<file path="config.mk">
export PLATFORM = asap7
export DESIGN_NAME = mux_sync_tx
export DESIGN_NICKNAME = d
export VERILOG_FILES = /design/src/rtl/mux_sync_tx.sv
export SDC_FILE = /design/constraint.sdc
export NUM_CORES = 1
export LEC_CHECK = 0
export BUFFER_PORTS_ARGS = -buffer_cell BUFx2_ASAP7_75t_R
export CORE_MARGIN = 1
export CORE_UTILIZATION = 50
export CORNER = TC
export DETAILED_ROUTE_END_ITERATION = 8
export HOLD_SLACK_MARGIN = 5.0
export PLACE_DENSITY = 0.76
export SYNTH_ARGS = -nofsm -noshare
export SYNTH_HDL_FRONTEND = slang
export SYNTH_SLANG_ARGS = --single-unit
</file>
<file path="constraint.sdc">
# times in ps, capacitances in fF
create_clock -name clk1 -period 280 [get_ports clk1]
set_clock_uncertainty 15 [all_clocks]
set_input_delay 42 -clock clk1 [delete_from_list [all_inputs] [get_ports clk1]]
set_output_delay 42 -clock clk1 [all_outputs]
set_load 1 [all_outputs]
</file>
<file path="src/rtl/mux_sync_tx.sv">
// Source side of the mux-based CDC path: holds a word on xfer_data, raises xfer_en as a
// level request and runs a four-phase handshake against a synchronized ack from the far side.
module mux_sync_tx #(
  parameter int WIDTH          = 3,
  parameter int SYNC_STAGES    = 2,
  parameter int SETUP_CYCLES   = 1,
  parameter int TIMEOUT_CYCLES = 1024,
  parameter int CNT_W          = 16
) (
  input  logic             clk1,
  input  logic             rst1,
  input  logic             src_valid,
  input  logic [WIDTH-1:0] src_data,
  output logic             src_ready,
  output logic [WIDTH-1:0] xfer_data,
  output logic             xfer_en,
  input  logic             ack_async,
  output logic             done,
  output logic             busy,
  output logic [CNT_W-1:0] xfer_count,
  input  logic             err_clr,
  output logic             err_timeout
);

  localparam int SET_W = (SETUP_CYCLES > 1) ? $clog2(SETUP_CYCLES) : 1;
  localparam int TO_W  = $clog2(TIMEOUT_CYCLES);
  localparam logic [SET_W-1:0] SETUP_INIT = SET_W'(SETUP_CYCLES - 1);
  localparam logic [TO_W-1:0]  TO_MAX     = TO_W'(TIMEOUT_CYCLES - 1);

  typedef enum logic [1:0] {S_IDLE, S_SETUP, S_REQ, S_DROP} state_t;

  state_t                 r_state;
  state_t                 w_state_next;
  logic [SYNC_STAGES-1:0] r_ack_sync;
  logic [SET_W-1:0]       r_setup_cnt;
  logic [TO_W-1:0]        r_to_cnt;
  logic [TO_W-1:0]        w_to_inc;
  logic [WIDTH-1:0]       r_xfer_data;
  logic                   r_xfer_en;
  logic                   r_done;
  logic [CNT_W-1:0]       r_xfer_count;
  logic                   r_err_timeout;
  logic                   w_ack_sync;
  logic                   w_accept;
  logic                   w_waiting;
  logic                   w_enter_req;
  logic                   w_complete;

  assign w_ack_sync  = r_ack_sync[SYNC_STAGES-1];
  assign src_ready   = (r_state == S_IDLE) && !w_ack_sync;
  assign w_accept    = src_valid && src_ready;
  assign w_waiting   = (r_state == S_REQ) || (r_state == S_DROP);
  assign w_enter_req = (w_state_next == S_REQ) && (r_state != S_REQ);
  assign w_complete  = (r_state == S_DROP) && !w_ack_sync;
  assign w_to_inc    = (r_to_cnt == TO_MAX) ? r_to_cnt : r_to_cnt + TO_W'(1);

  assign xfer_data   = r_xfer_data;
  assign xfer_en     = r_xfer_en;
  assign done        = r_done;
  assign busy        = (r_state != S_IDLE);
  assign xfer_count  = r_xfer_count;
  assign err_timeout = r_err_timeout;

  always_comb begin
    w_state_next = r_state;
    case (r_state)
      S_IDLE:  if (w_accept) w_state_next = S_SETUP;
      S_SETUP: if (r_setup_cnt == '0) w_state_next = S_REQ;
      S_REQ:   if (w_ack_sync) w_state_next = S_DROP;
      S_DROP:  if (!w_ack_sync) w_state_next = S_IDLE;
      default: w_state_next = S_IDLE;
    endcase
  end

  always_ff @(posedge clk1) begin
    if (rst1) begin
      r_state       <= S_IDLE;
      r_ack_sync    <= '0;
      r_setup_cnt   <= '0;
      r_to_cnt      <= '0;
      r_xfer_data   <= '0;
      r_xfer_en     <= 1'b0;
      r_done        <= 1'b0;
      r_xfer_count  <= '0;
      r_err_timeout <= 1'b0;
    end else begin
      r_state    <= w_state_next;
      r_ack_sync <= {r_ack_sync[SYNC_STAGES-2:0], ack_async};
      // Registered from the next state so the enable is a clean flop output.
      r_xfer_en  <= (w_state_next == S_REQ);
      r_done     <= w_complete;
      if (w_complete) r_xfer_count <= r_xfer_count + CNT_W'(1);

      if (w_accept) begin
        r_xfer_data <= src_data;
        r_setup_cnt <= SETUP_INIT;
      end else if ((r_state == S_SETUP) && (r_setup_cnt != '0)) begin
        r_setup_cnt <= r_setup_cnt - SET_W'(1);
      end

      if (w_enter_req) r_to_cnt <= '0;
      else if (w_waiting) r_to_cnt <= w_to_inc;

      // A set in the same cycle as err_clr takes priority.
      if (w_waiting && (w_to_inc == TO_MAX)) r_err_timeout <= 1'b1;
      else if (err_clr) r_err_timeout <= 1'b0;
    end
  end

endmodule
</file>
### Yosys cells after proc, flatten, opt, wreduce, memory -nomap -nowiden

Cells that the tools add are included.

* reduce and logical (&&, ||, !) cells: 13
* add/sub/neg operators: 3
* eq/ne operators: 7
* mux-type cells: 8

Operators with widths (count)
* == test 10 bit (second input constant): 2
* adder 16 x 1 -> 16 bit (second input constant): 1
* adder 10 x 1 -> 10 bit (second input constant): 1
* two-way mux 10 bit: 1
* two-way mux 2 bit: 4
* one-hot mux 2 bit (4 select lines): 1
* == test 2 bit (second input constant): 3
* logical AND 1 bit: 6
* nonzero test 2 bit: 2
* OR reduction 2 bit: 2
* == test 2 x 1 -> 1 bit (second input constant): 1
* zero test 2 bit: 1
* two-way mux 1 bit: 2
* != test 2 bit (second input constant): 1
* zero test 1 bit: 1
* logical OR 1 bit: 1
* subtractor 1 bit (second input constant): 1

* input bits: 8
* register bits: 37
* logic and storage cells: 40
* output and inout port bits: 24

### Logic depth before layout (Yosys ltp)

Gate-level depths: netlist (run 1).

* depth after elaboration: 8
* mapped depth: 6
* mapped depth without buffers: 5

### Least setup slack after synthesis (run 1)

No wires, ideal clock.

* path kind: flip-flop to flip-flop
* start: reg r_xfer_count[1], in the netlist xfer_count[1]
* end: reg r_xfer_count[11], in the netlist xfer_count[11]
* path slack: -34.7 ps
* cell stages (with the launch flop): 7
* arrival: 278.9 ps
* data required time: 244.2 ps
* clock period less this slack: 314.7 ps
* library setup time: 20.8 ps
* buffers on the path: 1
* path through: DFFHQNx1 > OR3x1 > OR5x1 > OR4x1 > BUFx6f > OR3x1 > AOI21x1

* cells in the longest elaborated chain, start to end: 1

Ends and longest elaborated chain
* from (decl): line 41 `logic [CNT_W-1:0] r_xfer_count;`
* from (signal assigned): line 92 `if (w_complete) r_xfer_count <= r_xfer_count + CNT_W'(1);`
* adder 16 x 1 -> 16 bit: line 92

No other way between the ends.
A chain may end at the register's enable or synchronous reset.

### Worst setup path in the final report (run 1)

* start: reg r_xfer_count[1], in the netlist xfer_count[1]
* end: reg r_xfer_count[13], in the netlist xfer_count[13]

Same word-level chain as after synthesis.

==> results.md, run 1 <==
- Top post-synthesis cells by count: DFFHQNx1, INVx1, AND3x1, OR3x1, OA211x2
- Worst-Skew Late Latency: ~55 ps
- Post-CTS sizing: 0
- Largest delay share family, worst path: simple AND/OR/NAND/NOR gates
- PwrDens: around 9800 mW/mm^2
- Leak: 33.1 nW
- Die area: 81.3 sq um
- Area contributors post-synth: DFFHQNx1, INVx1, OA211x2
- Distinct cells, synth: 24
- GRT Residual Overflow: 0
- Final Power: 0.000314 W
- Area fraction of the dominant cell type after synthesis: a little over two fifths
- Final Cycle Share: 106%
- Syn nets: 200
- Tmin final: around 300 ps
- Final Slew Violations: 0
- Setup ws final: -15.8 ps
- Post-route antenna net violation count: 0
- Drt wl/cell: 1.39 microns
- Async S/R FF share, synth: 0%
- Max cap viols: 0
- CP Class: flip-flop to flip-flop
- GRT Total Usage: about 7.1%
- Rows: 25
- Longest Clk Path Bufs: 2
- Routed vias/inst: approximately 5.8
- Crit-path cells: OR3x1, OR5x1, BUFx6f, OR4x1, XNOR2x2, AND2x2
- CORE AREA: 47.0 sq um
- Max frequency: approximately 3400 MHz
- Netlist Area Pre-Place: approximately 25 sq um
- Mean area per synthesized cell: around 0.13 sq um
- Final setup fails: 10
- Max VDD drop: 2.84 mV
- Count leader, synth: DFFHQNx1
- Critical Path Slowest Stage Cell: DFFHQNx1
- Final Hold Vio Count: 0
- Clock slew at reported path FFs: about 38 ps
- Largest net degree at the start of global routing: 22
- Vias in the first global route: around 1700
- Clock sinks: 37
- Drt drc: 0
- Die Y: approximately 9 microns
- Final TNS setup: -80.3 ps
- # IOs: 32
- Worst-path maximum fanout: 4
- Startpoint Class: flip-flop
- Area leader, netlist: DFFHQNx1
- Fraction of layout cells with a size suffix above 1: roughly 44%
- DR pass1 iterations: 4
- Diodes inserted: 0
- Synthesis-to-finish area growth: 30.0%
- Seq cells post-synth: 37
- H-tree levels: 2
- Status: finished, violations left
- DRT iter0 DRCs: 18
- CTS tree: done
- Slew @ Worst Pin: between 60 and 70 ps
- WL final: approximately 430 microns
- Critical Path Max Stage Delay: about 60 ps
- First-pass GRT wire length: just over 700 microns
- Final Net Count: about 270
- Post-synthesis sequential area ratio: ~44%
- HPWL after detailed placement: 322 microns
- Main synth FF type: DFFHQNx1
- Initial Util: a little over half
- Worst Hold Class: primary input to flip-flop
- WP data required: 307 ps
- Worst slew margin: between 70% and 80%
- Failing checks: setup timing
- Final hold slack: approximately 11 ps
- WP data arrival: between 300 and 400 ps
- Die Wd: 9.02 microns
- RSZ-0062 raised after global routing: true
- CTS root buffer: BUFx2
- Worst path bufs/invs: 1
- Routability congestion estimate: slightly above 0.5
- Setup crit end kind: flip-flop
- Ys Warns: 1
- Mapped Cells: between 150 and 200
- IO buf count: 31
- TritonCTS buffer count: 5
- DR vias: approximately 1800
==> logic make-up after synthesis <==
family          share of synthesized area [%]
xor+xnor                                 3.97
buf+inv                                  8.53
simple gates                             25.7
compound gates                           18.0
flops                                    43.8
==> cells in the final DEF, fill, tap and decap left out <==
cell type,count
AO32x1,1
XOR2x2,1
NOR3x1,1
OR2x2,6
OA21x2,7
OR5x1,2
BUFx6f,2
AND3x2,1
OAI21x1,10
BUFx24,1
XNOR2x1,1
DFFHQNx1,37
NAND2x1,10
OR4x1,10
OR3x1,13
AO21x1,5
BUFx2,44
AOI211x1,2
NOR2x1,6
XNOR2x2,4
AND2x2,7
INVx1,33
BUFx3,28
OA211x2,12
AOI21x1,2
INVx3,1
BUFx4f,1
AND3x1,13
==> timing repair <==
action | 4_1_cts | 5_1_grt
setup buffers | 2 | 1
hold buffers | 8 | 0
setup endpoints to repair | 8 | 12
pin swaps | 4 | 2
hold endpoints to repair | 7 | 0
==> metal layers <==
layer  vias up  GRT usage (%)  routed length (microns)
M7           -              0                        0
M1         778              -                        -
M3          86           14.4                      205
M6           0              0                        0
M2         925           14.3                      160
M5           0           2.89                       20
M4          28           2.97                       45
==> final cells by class <==
class,count,area [sq um]
fill,261,15.0
inverter,33,1.44
clock buffer,7,0.919
timing repair buffer,69,5.58
multi-input combinational,114,11.7
clock inverter,1,0.0729
sequential,37,10.8
tap,50,1.46
==> per-stage QoR <==
step                std cells  utilization (%)  instance area, sq um  setup WS [ps]
global placement          292             64.1                  30.2          -9.75
finish                    311             68.0                  32.0          -15.8
detailed placement        292             64.1                  30.2          -15.6
CTS                       310             67.8                  31.9          -15.0
global route              311             68.0                  32.0          -22.0
floorplan                 192                -                  24.6          -28.2
==> tightest hold or removal path: stages <==
cell and delay [ps]:
BUFx2 13, BUFx2 16, INVx1 6, AO32x1 22
==> state kept, by name, summed over array words and instances, names as in the netlist <==
| register | cells |
|---|---|
| r_setup_cnt | 1 |
| r_to_cnt | 10 |
| done | 1 |
| xfer_count | 16 |
| xfer_en | 1 |
| r_state | 2 |
| xfer_data | 3 |
| r_ack_sync | 2 |
| err_timeout | 1 |
==> path summary, 6_finish.rpt <==
path                         startpoint                          end  slack (ps)  cells after the start
max          xfer_count[1]$_SDFFE_PP0P_  xfer_count[13]$_SDFFE_PP0P_         -16                      6
min                             err_clr     err_timeout$_SDFFE_PP0P_          11                      4
max reg2reg  xfer_count[1]$_SDFFE_PP0P_  xfer_count[13]$_SDFFE_PP0P_         -16                      6
min reg2reg    r_ack_sync[0]$_SDFF_PP0_     r_ack_sync[1]$_SDFF_PP0_          32                      1
==> report_power, final <==
| part | internal (W) | switching, W |
|---|---|---|
| combinational | 0.0000177 | 0.0000179 |
| sequential | 0.000161 | 0.00000157 |
| clock | 0.0000614 | 0.0000546 |
| total | 0.000240 | 0.0000741 |
No activity file was read; power rests on OpenSTA's default activity.
==> run 2: changes to the inputs <==
==> constraint.sdc (replaced) <==
# times in ps, capacitances in fF
create_clock -name clk1 -period 280 [get_ports clk1]
set_clock_uncertainty 15 [all_clocks]
set_input_delay 28 -clock clk1 [delete_from_list [all_inputs] [get_ports clk1]]
set_output_delay 28 -clock clk1 [all_outputs]
set_load 1 [all_outputs]
==> results.md, run 2 (synthesis results as in run 1) <==
- Initial Util: 52.3% (unchanged)
- CORE AREA: 47.0 sq um (unchanged)
- Min-Delay Path Depth: 4 (unchanged)
- Status: finished, violations left
- Drt wl/cell: 1.35 microns (-2.6%)
- Most common cell after layout, fill and taps aside: BUFx2
- Routability congestion estimate: 0.511 (+0.43%)
- WP data required: 309 ps (+2 ps)
- CTS tree: done
- GRT Total Usage: 7.10% (+0.014 points)
- Largest net degree at the start of global routing: 22 (unchanged)
- First-pass GRT wire length: 722 microns (-0.41%)
- Final Cycle Share: 104% (-1.8 points)
- Final Hold Vio Count: 0 (unchanged)
- Routed vias/inst: 5.88 (+0.70%)
- Placed instance count: 293 (+0.34%)
- Vias in the first global route: 1783 (+2.2%)
- Worst reg2reg endpoint: xfer_count[13]$_SDFFE_PP0P_
- Failing checks: setup timing
- WL final: 428 microns (-0.70%)
- Final Net Count: 274 (+2.2%)
- Worst path bufs/invs: 1 (unchanged)
- DR vias: 1865 (+2.6%)
- Max frequency: 3440 MHz (+1.7%)
- Max reg flops: 16 (unchanged)
- Clock sinks: 37 (unchanged)
- Post-route antenna net violation count: 0 (unchanged)
- Drt drc: 0 (unchanged)
- WP data arrival: 320 ps (-3 ps)
- Final core area utilization: 68.5% (+0.50 points)
- Tmin final: 291 ps (-4.94 ps)
- DRT iter0 DRCs: 51 (+33)
- Critical Path Max Stage Delay: 60 ps (about the same)
- Worst slew margin: 78.5% (-0.35 points)
- HPWL after detailed placement: 323 microns (+0.34%)
- DR pass1 iterations: 3 (-1)
- Post-CTS sizing: 0 (unchanged)
- Max cap viols: 0 (unchanged)
- IO buf count: 31 (unchanged)
- H-tree levels: 2 (unchanged)
- CTS root buffer: BUFx2
- PwrDens: 9190 mW/mm^2 (-6.4%)
- Hold_sp: rst1
- Die area: 81.3 sq um (unchanged)
- Final Slew Violations: 0 (unchanged)
- Slew @ Worst Pin: 68.7 ps (+1.14 ps)
- Startpoint Class: flip-flop
- Non-filler cells in the finished layout: 317 (+1.9%)
- Synthesis-to-finish area growth: 30.9%
- RSZ-0062 raised after global routing: true
- Clock slew at reported path FFs: 36 ps (about the same)
- Diodes inserted: 0 (unchanged)
- Worst Hold Class: primary input to flip-flop
- Worst-Skew Late Latency: 54 ps (about the same)
- Setup crit end kind: flip-flop
- R2R Path Start: xfer_count[1]$_SDFFE_PP0P_
- Longest Clk Path Bufs: 2 (unchanged)
- Hold Path End: r_ack_sync[1]$_SDFF_PP0_
- Max VDD drop: 2.30 mV (-19%)
- Die Y: 9.02 microns (unchanged)
- TritonCTS buffer count: 5 (unchanged)
- Final setup fails: 7 (-3)
- R2R Setup Slk: -11 ps (+5 ps)
- Die Wd: 9.02 microns (unchanged)
- Fraction of layout cells with a size suffix above 1: 45.3% (+1.3 points)
- Largest delay share family, worst path: simple AND/OR/NAND/NOR gates
- Leak: 33.1 nW (+0.20%)
- Most frequent cells in the layout: BUFx2, DFFHQNx1, INVx1
- Worst-path maximum fanout: 6 (+2)
- Setup ws final: -10.9 ps (+4.94 ps)
- Critical Path Slowest Stage Cell: DFFHQNx1
- # IOs: 32 (unchanged)
- Rows: 25 (unchanged)
- Crit-path cells: OR3x1, OR5x1, BUFx6f, OR4x1, XNOR2x2, AND2x2
- CP Class: flip-flop to flip-flop
- Worst r2r path cells: 6 (unchanged)
- CP Launch Point: xfer_count[1]$_SDFFE_PP0P_
- GRT Residual Overflow: 0 (unchanged)
[run 2: cell count changes in the layout (fill, tap and decap cells not counted), sizes merged]
cell,before,now
BUF,76,82
[run 2: power breakdown]
group	total, W	switching, W	internal (W)
sequential	0.000162	0.00000164	0.000161
combinational	0.0000371	0.0000183	0.0000188
clock	0.0000966	0.0000547	0.0000418
[run 2: worst max path at each step]
stage	slack [ps]	end	cells after the start
floorplan	-28	xfer_count[11]$_SDFFE_PP0P_	6
global placement	-9	xfer_count[13]$_SDFFE_PP0P_	6
detailed placement	-13	xfer_count[13]$_SDFFE_PP0P_	6
CTS	-11	xfer_count[13]$_SDFFE_PP0P_	6
global route	-20	xfer_count[10]$_SDFFE_PP0P_	6
finish	-11	xfer_count[13]$_SDFFE_PP0P_	6
[run 2: repair_timing]
action / in CTS / in global routing
pin swaps: 3 / 2
hold buffers: 14 / 0
setup endpoints to repair: 7 / 9
endpoints found under the hold margin: 8 / 0
setup buffers: 1 / 1
[run 2: layout make-up]
cell class              instances  area (sq um)
clock buffers                   7         0.685
clock inverters                 1         0.102
fillers                       275          14.8
inverters                      33          1.44
multi-input cells             114          11.7
flip-flops and latches         37          10.8
well taps                      50          1.46
repair buffers                 75          6.02
[run 2: tightest hold or removal path, stage by stage]
cell	delay (ps)
BUFx2	13
BUFx2	22
BUFx2	23
NOR2x1	9
[run 2: metal layers]
layer | up-vias | routed length [microns] | global-route usage [%]
M7 | - | 0 | 0
M6 | 0 | 0 | 0
M5 | 0 | 18 | 2.84
M4 | 23 | 39 | 3.13
M3 | 85 | 207 | 14.5
M2 | 967 | 162 | 14.2
M1 | 790 | - | -
[run 2: metrics by stage]
stage | hold slack (ps) | setup slack (ps) | cell area [sq um] | setup TNS [ps] | total power, W
detailed placement | 34.0 | -12.9 | 30.2 | -48.8 | 0.000203
CTS | 5.44 | -11.5 | 32.1 | -36.4 | 0.000298
finish | 6.79 | -10.9 | 32.2 | -38.0 | 0.000296
global placement | 34.3 | -9.46 | 30.2 | -27.0 | 0.000203
global route | 6.41 | -19.7 | 32.2 | -101 | 0.000304
floorplan | 19.0 | -28.2 | 24.6 | -122 | 0.000194
==> run 3: changes to the inputs <==
--- a/config.mk
+++ b/config.mk
@@ -10,8 +10,11 @@
 export CORE_UTILIZATION = 50
 export CORNER = TC
 export DETAILED_ROUTE_END_ITERATION = 8
+export GPL_TIMING_DRIVEN = 0
 export HOLD_SLACK_MARGIN = 5.0
 export PLACE_DENSITY = 0.76
+export RECOVER_POWER = 25
+export SETUP_SLACK_MARGIN = 20.0
 export SYNTH_ARGS = -nofsm -noshare
 export SYNTH_HDL_FRONTEND = slang
 export SYNTH_SLANG_ARGS = --single-unit
==> results.md, run 3 (synthesis results as in run 1) <==
- Status: finished, violations left
- Failing checks: setup timing
- # IOs: 32 (unchanged)
- Final setup fails: 10 (+3)
- Leak: 35.2 nW (+6.3%)
- Clock sinks: 37 (unchanged)
- Die Wd: 9.02 microns (unchanged)
- Synthesis-to-finish area growth: 35.6%
- Worst slew margin: 80.7% (+2.2 points)
- Worst-path maximum fanout: 3 (-3)
- CTS root buffer: BUFx2
- Final hold slack: 7.78 ps (+0.998 ps)
- Die area: 81.3 sq um (unchanged)
- Routed vias/inst: 5.95 (+1.2%)
- TritonCTS buffer count: 5 (unchanged)
- Final Slew Violations: 0 (unchanged)
- Startpoint Class: flip-flop
- Most frequent cells in the layout: BUFx2, DFFHQNx1, INVx1
- Most common cell after layout, fill and taps aside: BUFx2
- Setup crit end kind: flip-flop
- Routability congestion estimate: 0.504 (-1.4%)
- DRT iter0 DRCs: 27 (-47%)
- HPWL after detailed placement: 303 microns (-6.4%)
- GRT Total Usage: 7.29% (+0.19 points)
- Worst Hold Class: primary input to flip-flop
- # fillers: 239 (-13%)
- RSZ-0062 raised after global routing: true
- Longest Clk Path Bufs: 2 (unchanged)
- CP Class: flip-flop to flip-flop
- IO buf count: 30 (-3.2%)
- Placed instance count: 272 (-7.2%)
- Rows: 25 (unchanged)
- Drt wl/cell: 1.40 microns (+3.6%)
- First-pass GRT wire length: 751 microns (+4.0%)
- PwrDens: 9700 mW/mm^2 (+5.6%)
- Register area: 10.8 sq um (+0.14%)
- Slew @ Worst Pin: 61.8 ps (-6.95 ps)
- WP data arrival: 326 ps (+6 ps)
- WL final: 452 microns (+5.6%)
- Setup ws final: -17.7 ps (-6.84 ps)
- Final Power: 0.000324 W (+9.4%)
- Post-route cell area: 33.4 sq um (+3.6%)
- Final Net Count: 280 (+2.2%)
- CTS tree: done
- Max VDD drop: 3.28 mV (+42%)
- Diodes inserted: 0 (unchanged)
- GRT Residual Overflow: 0 (unchanged)
- Tmin final: 298 ps (+6.84 ps)
- Die Y: 9.02 microns (unchanged)
- Post-route antenna net violation count: 0 (unchanged)
- Largest net degree at the start of global routing: 13 (-41%)
- DR pass1 iterations: 3 (unchanged)
- Fraction of layout cells with a size suffix above 1: 47.6% (+2.3 points)
- Max frequency: 3360 MHz (-2.3%)
- Vias in the first global route: 1801 (+1.0%)
- Max reg flops: 16 (unchanged)
- Cell Area, Placed: 28.3 sq um (-6.6%)
- Drt drc: 0 (unchanged)
- Multi-input gate area: 11.9 sq um (+1.2%)
- Max cap viols: 0 (unchanged)
- H-tree levels: 2 (unchanged)
- CORE AREA: 47.0 sq um (unchanged)
- Final Cycle Share: 106% (+2.4 points)
- Worst-Skew Late Latency: 54 ps (about the same)
- Initial Util: 52.3% (unchanged)
- WP data required: 309 ps (about the same)
- Clock slew at reported path FFs: 35 ps (-2 ps)
- Pre-CTS WS: -41.3 ps (-28.4 ps)
- Non-filler cells in the finished layout: 323 (+1.9%)
- Final Hold Vio Count: 0 (unchanged)
- DR vias: 1923 (+3.1%)
[run 3: where the power goes]
part | leakage [nW] | internal (W) | switching, W | total [W]
logic | 25.8 | 0.0000248 | 0.0000198 | 0.0000446
registers | 8.20 | 0.000161 | 0.00000168 | 0.000162
clock network | 1.27 | 0.0000615 | 0.0000553 | 0.000117
total | 35.2 | 0.000247 | 0.0000767 | 0.000324
[run 3: critical path, stage by stage, from the launching register on]
cell and delay [ps]:
DFFHQNx1 60, OR3x1 39, OR5x1 51, BUFx6f 24, OR4x1 47, XNOR2x2 33
AND2x2 19
[run 3: final timing paths]
path	from	end	slack, ps	cells after the start
worst max-delay path	xfer_count[1]$_SDFFE_PP0P_	xfer_count[13]$_SDFFE_PP0P_	-18	6
worst min-delay path	rst1	r_ack_sync[1]$_SDFF_PP0_	8	4
worst max register to register	xfer_count[1]$_SDFFE_PP0P_	xfer_count[13]$_SDFFE_PP0P_	-18	6
worst min register to register	r_ack_sync[0]$_SDFF_PP0_	r_ack_sync[1]$_SDFF_PP0_	32	1
[run 3: timing repair]
action / in CTS / in global routing
gates cloned: 0 / 0
hold buffers: 13 / 1
setup endpoints to repair: 17 / 18
setup buffers: 22 / 7
gates resized for setup: 9 / 3
pin swaps: 11 / 9
hold endpoints to repair: 8 / 1
[run 3: cell type report]
type,count,area share [%]
Buffer,8,2.80
Clock buffer,7,2.75
Multi-Input combinational cell,114,35.6
Sequential cell,37,32.4
Clock inverter,1,0.218
Timing Repair Buffer,73,17.6
Inverter,33,4.33
Tap cell,50,4.37
[run 3: metrics by stage]
step	utilization [%]	TNS, ps
floorplan	-	-121
global placement	60.1	-219
detailed placement	60.1	-227
CTS	69.3	-92.7
global route	71.0	-192
finish	71.0	-99.2
[run 3: routing by layer]
layer | GRT usage [%] | routed length (microns)
M7 | 0 | 0
M6 | 0 | 0
M5 | 2.24 | 14
M4 | 3.02 | 39
M3 | 15.3 | 235
M2 | 14.8 | 163
